[src/rtl/fifo_uart_tx.sv]
// fifo_uart_tx: drains a show-ahead byte FIFO onto a UART line (8N1/8N2).
// One pop per frame, LSB first; CTS only gates the start of a new frame.
module fifo_uart_tx #(
    parameter int c_CLKSPERBIT = 104,
    parameter int c_DATAWIDTH  = 8,
    parameter int c_STOPBITS   = 1
) (
    input  logic                   i_clock,
    input  logic                   i_reset,
    input  logic [c_DATAWIDTH-1:0] i_fifo_data,
    input  logic                   i_fifo_empty,
    output logic                   o_fifo_readen,
    input  logic                   i_cts,
    output logic                   o_tx,
    output logic                   o_busy
);

    localparam int BW = (c_CLKSPERBIT > 1) ? $clog2(c_CLKSPERBIT) : 1;
    localparam int IW = (c_DATAWIDTH > 1) ? $clog2(c_DATAWIDTH) : 1;

    localparam logic [BW-1:0] BAUD_LAST = BW'(c_CLKSPERBIT - 1);
    localparam logic [IW-1:0] BIT_LAST  = IW'(c_DATAWIDTH - 1);
    localparam logic          STOP_LAST = (c_STOPBITS > 1);

    typedef enum logic [1:0] {
        IDLE,
        START,
        DATA,
        STOP
    } state_t;

    state_t                 state_q, state_d;
    logic [BW-1:0]          baud_q, baud_d;
    logic [IW-1:0]          idx_q, idx_d;
    logic                   stop_q, stop_d;
    logic [c_DATAWIDTH-1:0] shreg_q, shreg_d;
    logic                   tx_q, tx_d;
    logic                   rd_q, rd_d;
    logic                   busy_q, busy_d;
    logic                   baud_wrap;

    assign baud_wrap     = (baud_q == BAUD_LAST);
    assign o_tx          = tx_q;
    assign o_fifo_readen = rd_q;
    assign o_busy        = busy_q;

    // Next-state and next-output logic; every output is registered below.
    always_comb begin
        state_d = state_q;
        baud_d  = baud_q;
        idx_d   = idx_q;
        stop_d  = stop_q;
        shreg_d = shreg_q;
        tx_d    = tx_q;
        rd_d    = 1'b0;
        unique case (state_q)
            IDLE: begin
                tx_d   = 1'b1;
                baud_d = '0;
                idx_d  = '0;
                stop_d = 1'b0;
                if (!i_fifo_empty && i_cts) begin
                    shreg_d = i_fifo_data;
                    rd_d    = 1'b1;
                    tx_d    = 1'b0;
                    state_d = START;
                end
            end
            START: begin
                if (baud_wrap) begin
                    baud_d  = '0;
                    idx_d   = '0;
                    tx_d    = shreg_q[0];
                    state_d = DATA;
                end else begin
                    baud_d = baud_q + 1'b1;
                end
            end
            DATA: begin
                if (baud_wrap) begin
                    baud_d = '0;
                    if (idx_q == BIT_LAST) begin
                        tx_d    = 1'b1;
                        stop_d  = 1'b0;
                        state_d = STOP;
                    end else begin
                        idx_d = idx_q + 1'b1;
                        tx_d  = shreg_q[idx_d];
                    end
                end else begin
                    baud_d = baud_q + 1'b1;
                end
            end
            STOP: begin
                tx_d = 1'b1;
                if (baud_wrap) begin
                    baud_d = '0;
                    if (stop_q == STOP_LAST) begin
                        state_d = IDLE;
                    end else begin
                        stop_d = stop_q + 1'b1;
                    end
                end else begin
                    baud_d = baud_q + 1'b1;
                end
            end
            default: begin
                state_d = IDLE;
                tx_d    = 1'b1;
            end
        endcase
        busy_d = (state_d != IDLE);
    end

    // State and output registers; reset aborts any frame in flight.
    always_ff @(posedge i_clock) begin
        if (i_reset) begin
            state_q <= IDLE;
            baud_q  <= '0;
            idx_q   <= '0;
            stop_q  <= 1'b0;
            shreg_q <= '0;
            tx_q    <= 1'b1;
            rd_q    <= 1'b0;
            busy_q  <= 1'b0;
        end else begin
            state_q <= state_d;
            baud_q  <= baud_d;
            idx_q   <= idx_d;
            stop_q  <= stop_d;
            shreg_q <= shreg_d;
            tx_q    <= tx_d;
            rd_q    <= rd_d;
            busy_q  <= busy_d;
        end
    end

endmodule

[config.mk]
export PLATFORM = asap7
export DESIGN_NAME = fifo_uart_tx
export DESIGN_NICKNAME = d
export VERILOG_FILES = /design/src/rtl/fifo_uart_tx.sv
export SDC_FILE = /design/constraint.sdc
export NUM_CORES = 1
export LEC_CHECK = 0
export ABC_AREA = 1
export BUFFER_PORTS_ARGS = -buffer_cell BUFx2_ASAP7_75t_R
export CORE_MARGIN = 1
export CORE_UTILIZATION = 44
export CORNER = BC
export CTS_CLUSTER_DIAMETER = 40
export CTS_CLUSTER_SIZE = 20
export DETAILED_ROUTE_END_ITERATION = 12
export SLEW_MARGIN = 20
export SYNTH_ARGS = -nofsm -noshare
export SYNTH_HDL_FRONTEND = slang
export SYNTH_SLANG_ARGS = --single-unit
[constraint.sdc]
# times in ps, capacitances in fF
create_clock -name i_clock -period 200 [get_ports i_clock]
set_clock_uncertainty 5 [all_clocks]
set_input_delay 20 -clock i_clock [delete_from_list [all_inputs] [get_ports i_clock]]
set_output_delay 20 -clock i_clock [all_outputs]
set_load 5 [all_outputs]
==> reports/summary.txt, run 1 <==
Die width: 8.51 um
Largest net degree at the start of global routing: 14
M3 wire len: 122 um
Setup WS pre-CTS: 26.0 ps
Post-synth ARST share: 0%
Buffer count from post-CTS setup fixing: 0
Min-delay worst type: in -> reg
Htree depth: 1
Vias per cell: 5.18
Hold Vio Cnt, Final: 0
Core footprint: 39.9 um2
GRT Total Usage: 5.22%
1st-iter DRT viols: 2
Max stage delay cell, worst path: DFFHQNx1
TritonCTS Buffers: 3
Final nets: 185
Vias in the first global route: 1127
Critical path's largest stage delay: 59 ps
Cell Rows: 23
Clk root buf: BUFx2
Post-Syn Area: 18.6 um2
Crit path time final: 175 ps
Delay-heaviest family, CP: flip-flops
Net Count, Synth: 159
CTS resizes: 0
DIE HEIGHT: 8.51 um
Worst-path maximum fanout: 6
Number of remaining DRC errors: 0
Sink Count: 23
Post-synth cell types: 26
FMAX: 5700 MHz
Final TNS setup: 0 ps
Vias: 1130
Number of synthesized register bits: 23
Routed len/inst: 1.24 um
Wl on M2: 126 um
R2R setup slack: 25 ps
# setup viols final: 0
Die ar.: 72.3 um2
Crit-path cells: AND2x4 > OR2x2 > AO21x2 > INVx4 > OAI21x1 > AOI21x1
Top cell type by total area after synthesis: DFFHQNx1
Max-Cap Viols: 0
Most frequent cells in the layout: BUFx2 (27), DFFHQNx1 (23), INVx1 (22)
Setup ws final: 24.6 ps
LEAKAGE: 0.0132 uW
# port buffers: 14
RSZ-0062 raised after global routing: false
Syn Inst Count: 147
Global-route wire length before repair: 471 um
Initial Utilization: 46.7%
Most used flip-flop cell after synthesis: DFFHQNx1
Worst-Margin Slew: 63.1 ps
Buffer depth of the longest clock path: 2
Hold buffers post-CTS: 10
Worst Path Required: 223 ps
Routed WL: 271 um
Kind of critical path: reg -> reg
Non-filler cells, final: 218
Status: completed
Fin. max-slew vios: 0
Iteration count of the initial detailed-routing pass: 2
Synth top area share: 36.0%
Fin crit share: 87.7%
Ant diodes: 0
Routed wire length on M4: 16 um
CTS tree: done
GRT overflow: 0
Syn avg cell area: 0.127 um2
Dpl cells: 204
I/O pin cnt: 15
Post-DRT Antenna Nets: 0
Pwr dens: 15800 nW/um2
Skew-Pair Late Insertion Delay: 36 ps
Yosys warnings: 1
WP data arrival: 198 ps
Max-slew headroom: 80.3%
Synth-to-layout area growth: 16.8%
Startpoint types: register
CP Buf/Inv Count: 1
Setup crit end kind: register
Detailed Place HPWL: 214 um
Register area share after synthesis: 36.0%
Routability cong.: 0.471
Share of cells above drive strength 1: 40.7%
Worst VDD drop: 4310 uV
Synth top area cells: DFFHQNx1 (36%), OA21x2 (7.1%), NAND2x1 (7.0%)
Clock slew at reported path FFs: 30 ps
Commonest non-fill, non-tap cell in the layout: BUFx2
==> logic make-up after synthesis <==
logic type	Yosys count	synth area share (%)
flops	23	36.0
buf+inv	33	10.6
compound gates	35	20.4
simple gates	56	33.0
==> worst reg2reg max path, stage by stage, from the launching register on <==
cell and delay, ps:
DFFHQNx1 59, AND2x4 26, OR2x2 18, AO21x2 28
INVx4 12, OAI21x1 9, AOI21x1 10
==> through the flow <==
stage	util (%)	instance area (um2)	hold WS, ps	total power, uW
detailed placement	51.5	20.6	28.5	236
floorplan	-	18.6	9.73	228
global route	54.5	21.7	0.703	353
finish	54.5	21.7	2.20	344
CTS	54.5	21.7	1.15	346
global placement	51.5	20.6	28.9	236
==> cell usage after synthesis (all sizes together) (4+ instances only) <==
| cell type | count |
|---|---|
| OA211 | 4 |
| DFFHQN | 23 |
| BUF | 5 |
| AO21 | 5 |
| NAND3 | 5 |
| AND3 | 8 |
| AND2 | 8 |
| OAI21 | 5 |
| NAND2 | 18 |
| NOR3 | 4 |
| OA21 | 13 |
| AOI21 | 7 |
| NOR2 | 12 |
| INV | 28 |
==> path summary, 6_finish.rpt <==
check | start | to | cells past startpoint
max | state_q[1]$_SDFF_PP0_ | idx_q[0]$_SDFFE_PP0P_ | 6
min | i_fifo_data[0] | shreg_q[0]$_SDFFE_PP0P_ | 3
max reg2reg | state_q[1]$_SDFF_PP0_ | idx_q[0]$_SDFFE_PP0P_ | 6
min reg2reg | baud_q[6]$_SDFF_PP0_ | baud_q[6]$_SDFF_PP0_ | 2
==> metal layers <==
layer	global-route usage (%)	share of wire [%]	vias up
M7	0	0	-
M3	9.94	45	25
M4	2.03	5.9	9
M2	11.8	46	582
M6	0	0	0
M1	-	-	514
M5	1.81	2.2	0
==> where the power goes <==
part | switching, uW | internal, uW | total [uW]
Combinational | 24.1 | 24.2 | 48.2
Clock | 56.0 | 54.5 | 111
Sequential | 4.60 | 181 | 185
==> sequential cells by signal, summed over array words and instances (netlist names) <==
| signal | count |
|---|---|
| state_q | 2 |
| shreg_q | 8 |
| o_busy | 1 |
| o_fifo_readen | 1 |
| baud_q | 7 |
| o_tx | 1 |
| idx_q | 3 |
==> cell type report <==
class	count	area, um2
well taps	46	1.34
fillers	223	18.2
clock buffers	4	0.452
inverters	28	1.39
repair buffers	26	1.92
flip-flops and latches	23	6.71
multi-input cells	91	9.93
Note: power is estimated with default switching activity, not from simulation.
==> inputs of run 2 (changes only) <==
--- a/config.mk
+++ b/config.mk
@@ -7,12 +7,14 @@
 export LEC_CHECK = 0
 export ABC_AREA = 1
 export BUFFER_PORTS_ARGS = -buffer_cell BUFx2_ASAP7_75t_R
+export CORE_ASPECT_RATIO = 0.9
 export CORE_MARGIN = 1
-export CORE_UTILIZATION = 44
+export CORE_UTILIZATION = 35
 export CORNER = BC
 export CTS_CLUSTER_DIAMETER = 40
 export CTS_CLUSTER_SIZE = 20
 export DETAILED_ROUTE_END_ITERATION = 12
+export GPL_TIMING_DRIVEN = 0
 export SLEW_MARGIN = 20
 export SYNTH_ARGS = -nofsm -noshare
 export SYNTH_HDL_FRONTEND = slang
==> run 2 against run 1 <==
Wire length fell by 2.2%. Via count rose by 1.9%. Sequential cell count is the same. Global-route usage decreased by 0.96 points. Cell area is 2.1% higher. Worst hold slack gained 1.1 ps. Setup slack improved by 5.1 ps. Register-to-register slack gained 5 ps. Count of clock-buffer cells in the layout unchanged. Sequential share of layout area is 0.63 points lower. Critical path type unchanged. Critical endpoint unchanged. Largest cell class unchanged. Highest routed layer unchanged.
==> reports/summary.txt, run 2 (synthesis gave the netlist of run 1 again) <==
Die ar.: 86.4 um2
1st-iter DRT viols: 15
Number of remaining DRC errors: 0
Final TNS setup: 0 ps
I/O pin cnt: 15
Kind of critical path: reg -> reg
Final core utilization: 43.2%
Skew-Pair Late Insertion Delay: 36 ps
Vias per cell: 5.09
Cell Rows: 25
TritonCTS Buffers: 3
RSZ-0062 raised after global routing: false
Clock network power share: 25.0%
Delay-heaviest family, CP: flip-flops
Worst VDD drop: 2880 uV
Max stage delay cell, worst path: DFFHQNx1
# port buffers: 14
Seq pwr share: 58.9%
Die width: 9.69 um
Most frequent cells in the layout: BUFx2 (30), DFFHQNx1 (23), INVx1 (22)
Global-route wire length before repair: 475 um
Overall power: 314 uW
Routed len/inst: 1.17 um
Fin crit share: 85.2%
Internal cell power: 233 uW
Pwr dens: 14200 nW/um2
Routability cong.: 0.502
Iteration count of the initial detailed-routing pass: 3
Top reg by flops: shreg_q
GRT overflow: 0
Clock slew at reported path FFs: 28 ps
Hold Vio Cnt, Final: 0
Combinational power share: 16.1%
Crit path time final: 170 ps
Vias: 1151
Share of cells above drive strength 1: 42.0%
Critical path's largest stage delay: 48 ps
Synth-to-layout area growth: 19.2%
Switching Share: 25.8%
Final nets: 189
Fin. max-slew vios: 0
Clk root buf: BUFx2
Setup crit end kind: register
Detailed Place HPWL: 219 um
Commonest non-fill, non-tap cell in the layout: BUFx2
Status: completed
GRT Total Usage: 4.26%
FMAX: 5870 MHz
CTS tree: done
Sink Count: 23
Vias in the first global route: 1145
Worst Path Required: 224 ps
LEAKAGE: 0.0137 uW
Worst-path maximum fanout: 5
# setup viols final: 0
Core footprint: 51.4 um2
Largest net degree at the start of global routing: 13
Min-delay worst type: in -> reg
Filler instances: 270
Routed WL: 265 um
Initial Utilization: 36.2%
Buffer depth of the longest clock path: 2
WHS: 3.27 ps
Max-Cap Viols: 0
DIE HEIGHT: 8.92 um
CP Buf/Inv Count: 1
Ant diodes: 0
Post-DRT Antenna Nets: 0
Max FFs per register: 8
Startpoint types: register
WP data arrival: 194 ps
Dpl cells: 211
Worst-Margin Slew: 37.4 ps
Crit-path cells: NOR2x1 > NAND2x2 > NOR2x2 > AO21x2 > INVx4 > OAI21x1 > AOI21x1
Htree depth: 1
Max-slew headroom: 88.3%
Top flop regs: shreg_q x8, baud_q x7, idx_q x3
NetSw: 81.2 uW
Non-filler cells, final: 226
==> run 2: cell types whose count changed in the layout (fill, tap and decap cells not counted), sizes merged <==
cell,change
BUF,+4
==> run 2: repair_timing <==
item | in CTS | in global routing
setup buffers | 0 | 0
hold buffers | 11 | 0
resized for setup | 0 | 0
endpoints found under the hold margin | 11 | 0
==> run 2: final cells by class <==
type | count | area [um2] | area share, %
multi-input combinational | 91 | 9.93 | 44.7
sequential | 23 | 6.71 | 30.2
timing repair buffer | 25 | 1.82 | 8.21
tap | 50 | 1.46 | 6.57
inverter | 28 | 1.39 | 6.24
buffer | 5 | 0.598 | 2.69
clock buffer | 4 | 0.292 | 1.31
==> run 2: stage by stage <==
stage	setup WS, ps	cell area [um2]
2_1_floorplan	37.0	18.6
3_3_place_gp	32.0	21.1
3_5_place_dp	29.4	21.1
4_1_cts	29.5	22.2
5_1_grt	21.6	22.2
6_report	29.7	22.2
==> run 2: path summary, 6_finish.rpt <==
check / from / cells after the start / to / slack [ps]
hold reg to reg: baud_q[1]$_SDFF_PP0_ / 2 / baud_q[1]$_SDFF_PP0_ / 41
setup / recovery: baud_q[0]$_SDFF_PP0_ / 7 / idx_q[0]$_SDFFE_PP0P_ / 30
setup reg to reg: baud_q[0]$_SDFF_PP0_ / 7 / idx_q[0]$_SDFFE_PP0P_ / 30
hold / removal: i_fifo_data[6] / 3 / shreg_q[6]$_SDFFE_PP0P_ / 3
==> run 2: worst reg2reg max path, stage delays in order, from the launching register on <==
cell and delay, ps:
DFFHQNx1 48, NOR2x1 19, NAND2x2 17, NOR2x2 14
AO21x2 30, INVx4 12, OAI21x1 9, AOI21x1 10
==> run 2: routing by layer <==
metal | GRT usage [%] | routed length [um] | vias to the layer above
M7 | 0 | 0 | -
M6 | 0 | 0 | 0
M4 | 1.86 | 13 | 9
M2 | 9.36 | 120 | 598
M5 | 1.01 | 7 | 0
M1 | - | - | 522
M3 | 8.44 | 124 | 22
==> run 2: power by group through the flow <==
stage | clock network, uW | registers (uW) | logic (uW)
detailed placement | 0 | 192 | 46.2
global placement | 0 | 192 | 45.8
floorplan | 0 | 191 | 36.4
global route | 86.1 | 186 | 52.9
finish | 78.7 | 185 | 50.5
CTS | 81.4 | 185 | 51.0
==> inputs of run 3 (changes only) <==
==> constraint.sdc (replaced) <==
# times in ps, capacitances in fF
create_clock -name i_clock -period 200 [get_ports i_clock]
set_clock_uncertainty 5 [all_clocks]
set_input_delay 60 -clock i_clock [delete_from_list [all_inputs] [get_ports i_clock]]
set_output_delay 60 -clock i_clock [all_outputs]
set_load 5 [all_outputs]
==> run 3 against run 2 <==
Sequential power barely moved. Highest routed layer unchanged. Cell count fell by 4.9%. Core utilization fell by 1.6 points. Power fell by 1.4%. Fmax fell by 0.25%.
==> reports/summary.txt, run 3 (synthesis gave the netlist of run 1 again) <==
Status: completed
DIE HEIGHT: 8.92 um
Max FFs per register: 8
Hold buffers post-CTS: 0
Kind of critical path: reg -> reg
HP Start: i_reset
Max-slew headroom: 88.3%
Commonest non-fill, non-tap cell in the layout: DFFHQNx1
Final Instance Area: 21.4 um2
I/O pin cnt: 15
Hold depth: 2
FMAX: 5860 MHz
WHS: 28.4 ps
Filler instances: 262
# port buffers: 14
Routed WL: 263 um
Vias per cell: 5.14
Fin. max-slew vios: 0
CTS resizes: 0
Setup WS pre-CTS: 14.5 ps
Worst VDD drop: 2960 uV
Critical R2R Launch: baud_q[0]$_SDFF_PP0_
RSZ-0062 raised after global routing: false
Buffer count from post-CTS setup fixing: 0
Cell Rows: 25
Largest net degree at the start of global routing: 13
Routed len/inst: 1.22 um
Fin crit share: 85.4%
Clk root buf: BUFx2
Post-DRT Antenna Nets: 0
Worst Hold End: idx_q[1]$_SDFFE_PP0P_
Worst Path Required: 223 ps
Final TNS setup: 0 ps
Min-delay worst type: in -> reg
Synth-to-layout area growth: 14.9%
Area post-placement: 21.1 um2
LEAKAGE: 0.0132 uW
Iteration count of the initial detailed-routing pass: 3
Setup ws final: 29.2 ps
Ant diodes: 0
Final nets: 178
Max-Cap Viols: 0
Top reg by flops: shreg_q
Htree depth: 1
Top flop regs: shreg_q x8, baud_q x7, idx_q x3
Most frequent cells in the layout: DFFHQNx1 (23), INVx1 (22), BUFx2 (19)
Pwr dens: 14500 nW/um2
GRT overflow: 0
Global-route wire length before repair: 462 um
Sink Count: 23
Startpoint types: register
CTS tree: done
Worst-Margin Slew: 37.4 ps
TritonCTS Buffers: 3
Die ar.: 86.4 um2
R2R setup slack: 29 ps
Skew-Pair Late Insertion Delay: 36 ps
Vias in the first global route: 1091
Number of remaining DRC errors: 0
Detailed Place HPWL: 219 um
Clock slew at reported path FFs: 28 ps
1st-iter DRT viols: 18
FF-to-FF End: idx_q[0]$_SDFFE_PP0P_
Die width: 9.69 um
Routability cong.: 0.502
Initial Utilization: 36.2%
Vias: 1105
WP data arrival: 194 ps
Share of cells above drive strength 1: 38.2%
GRT Total Usage: 4.20%
Hold Vio Cnt, Final: 0
Buffer depth of the longest clock path: 2
Core footprint: 51.4 um2
Worst-path maximum fanout: 5
# setup viols final: 0
Setup crit end kind: register
Worst reg2reg path depth: 7
Crit path time final: 171 ps
run 3: changes by cell type in the layout (fill, tap and decap cells not counted), sizes merged:
cell and change:
BUF -11
run 3: area by class of cell:
class	instances	area [um2]	share of cell area, %
Sequential cell	23	6.71	31.4
Timing Repair Buffer	14	1.02	4.77
Multi-Input combinational cell	91	9.93	46.4
Buffer	5	0.598	2.79
Clock buffer	4	0.292	1.36
Tap cell	50	1.46	6.82
Inverter	28	1.39	6.48
run 3: worst max-delay path by stage:
stage          slack, ps  cells past startpoint                       to                 start
2_1_floorplan         35                      7  shreg_q[3]$_SDFFE_PP0P_          i_fifo_empty
3_3_place_gp          16                      8  shreg_q[5]$_SDFFE_PP0P_          i_fifo_empty
3_5_place_dp          14                      8  shreg_q[3]$_SDFFE_PP0P_          i_fifo_empty
4_1_cts               28                      2                     o_tx     o_tx$_SDFFE_PP1P_
5_1_grt               22                      8        o_busy$_SDFF_PP0_  baud_q[0]$_SDFF_PP0_
6_report              29                      7    idx_q[0]$_SDFFE_PP0P_  baud_q[0]$_SDFF_PP0_
run 3: critical path, cell delays in order, from the launching register on:
cell and delay (ps):
DFFHQNx1 48, NOR2x1 19, NAND2x2 16, NOR2x2 13, AO21x2 29, INVx4 11, OAI21x1 9, AOI21x1 10
run 3: per-stage QoR:
stage,cells,utilization (%),power [uW]
CTS,215,41.6,313
detailed placement,211,41.0,238
floorplan,147,-,228
global placement,211,41.0,238
global route,215,41.6,320
finish,215,41.6,310
run 3: metal layers:
layer	global-route usage [%]	wire, um	share of wire (%)	vias up
M5	1.11	7	2.7	0
M2	9.14	116	44	574
M6	0	0	0	0
M3	8.22	123	47	22
M4	1.96	16	6.1	9
M1	-	-	-	500
M7	0	0	0	-
run 3: power breakdown:
part	leakage, uW	switching (uW)	internal (uW)
sequential	0.00373	4.62	181
clock	0.000174	52.0	26.9
combinational	0.00933	23.6	22.2
total	0.0132	80.3	230
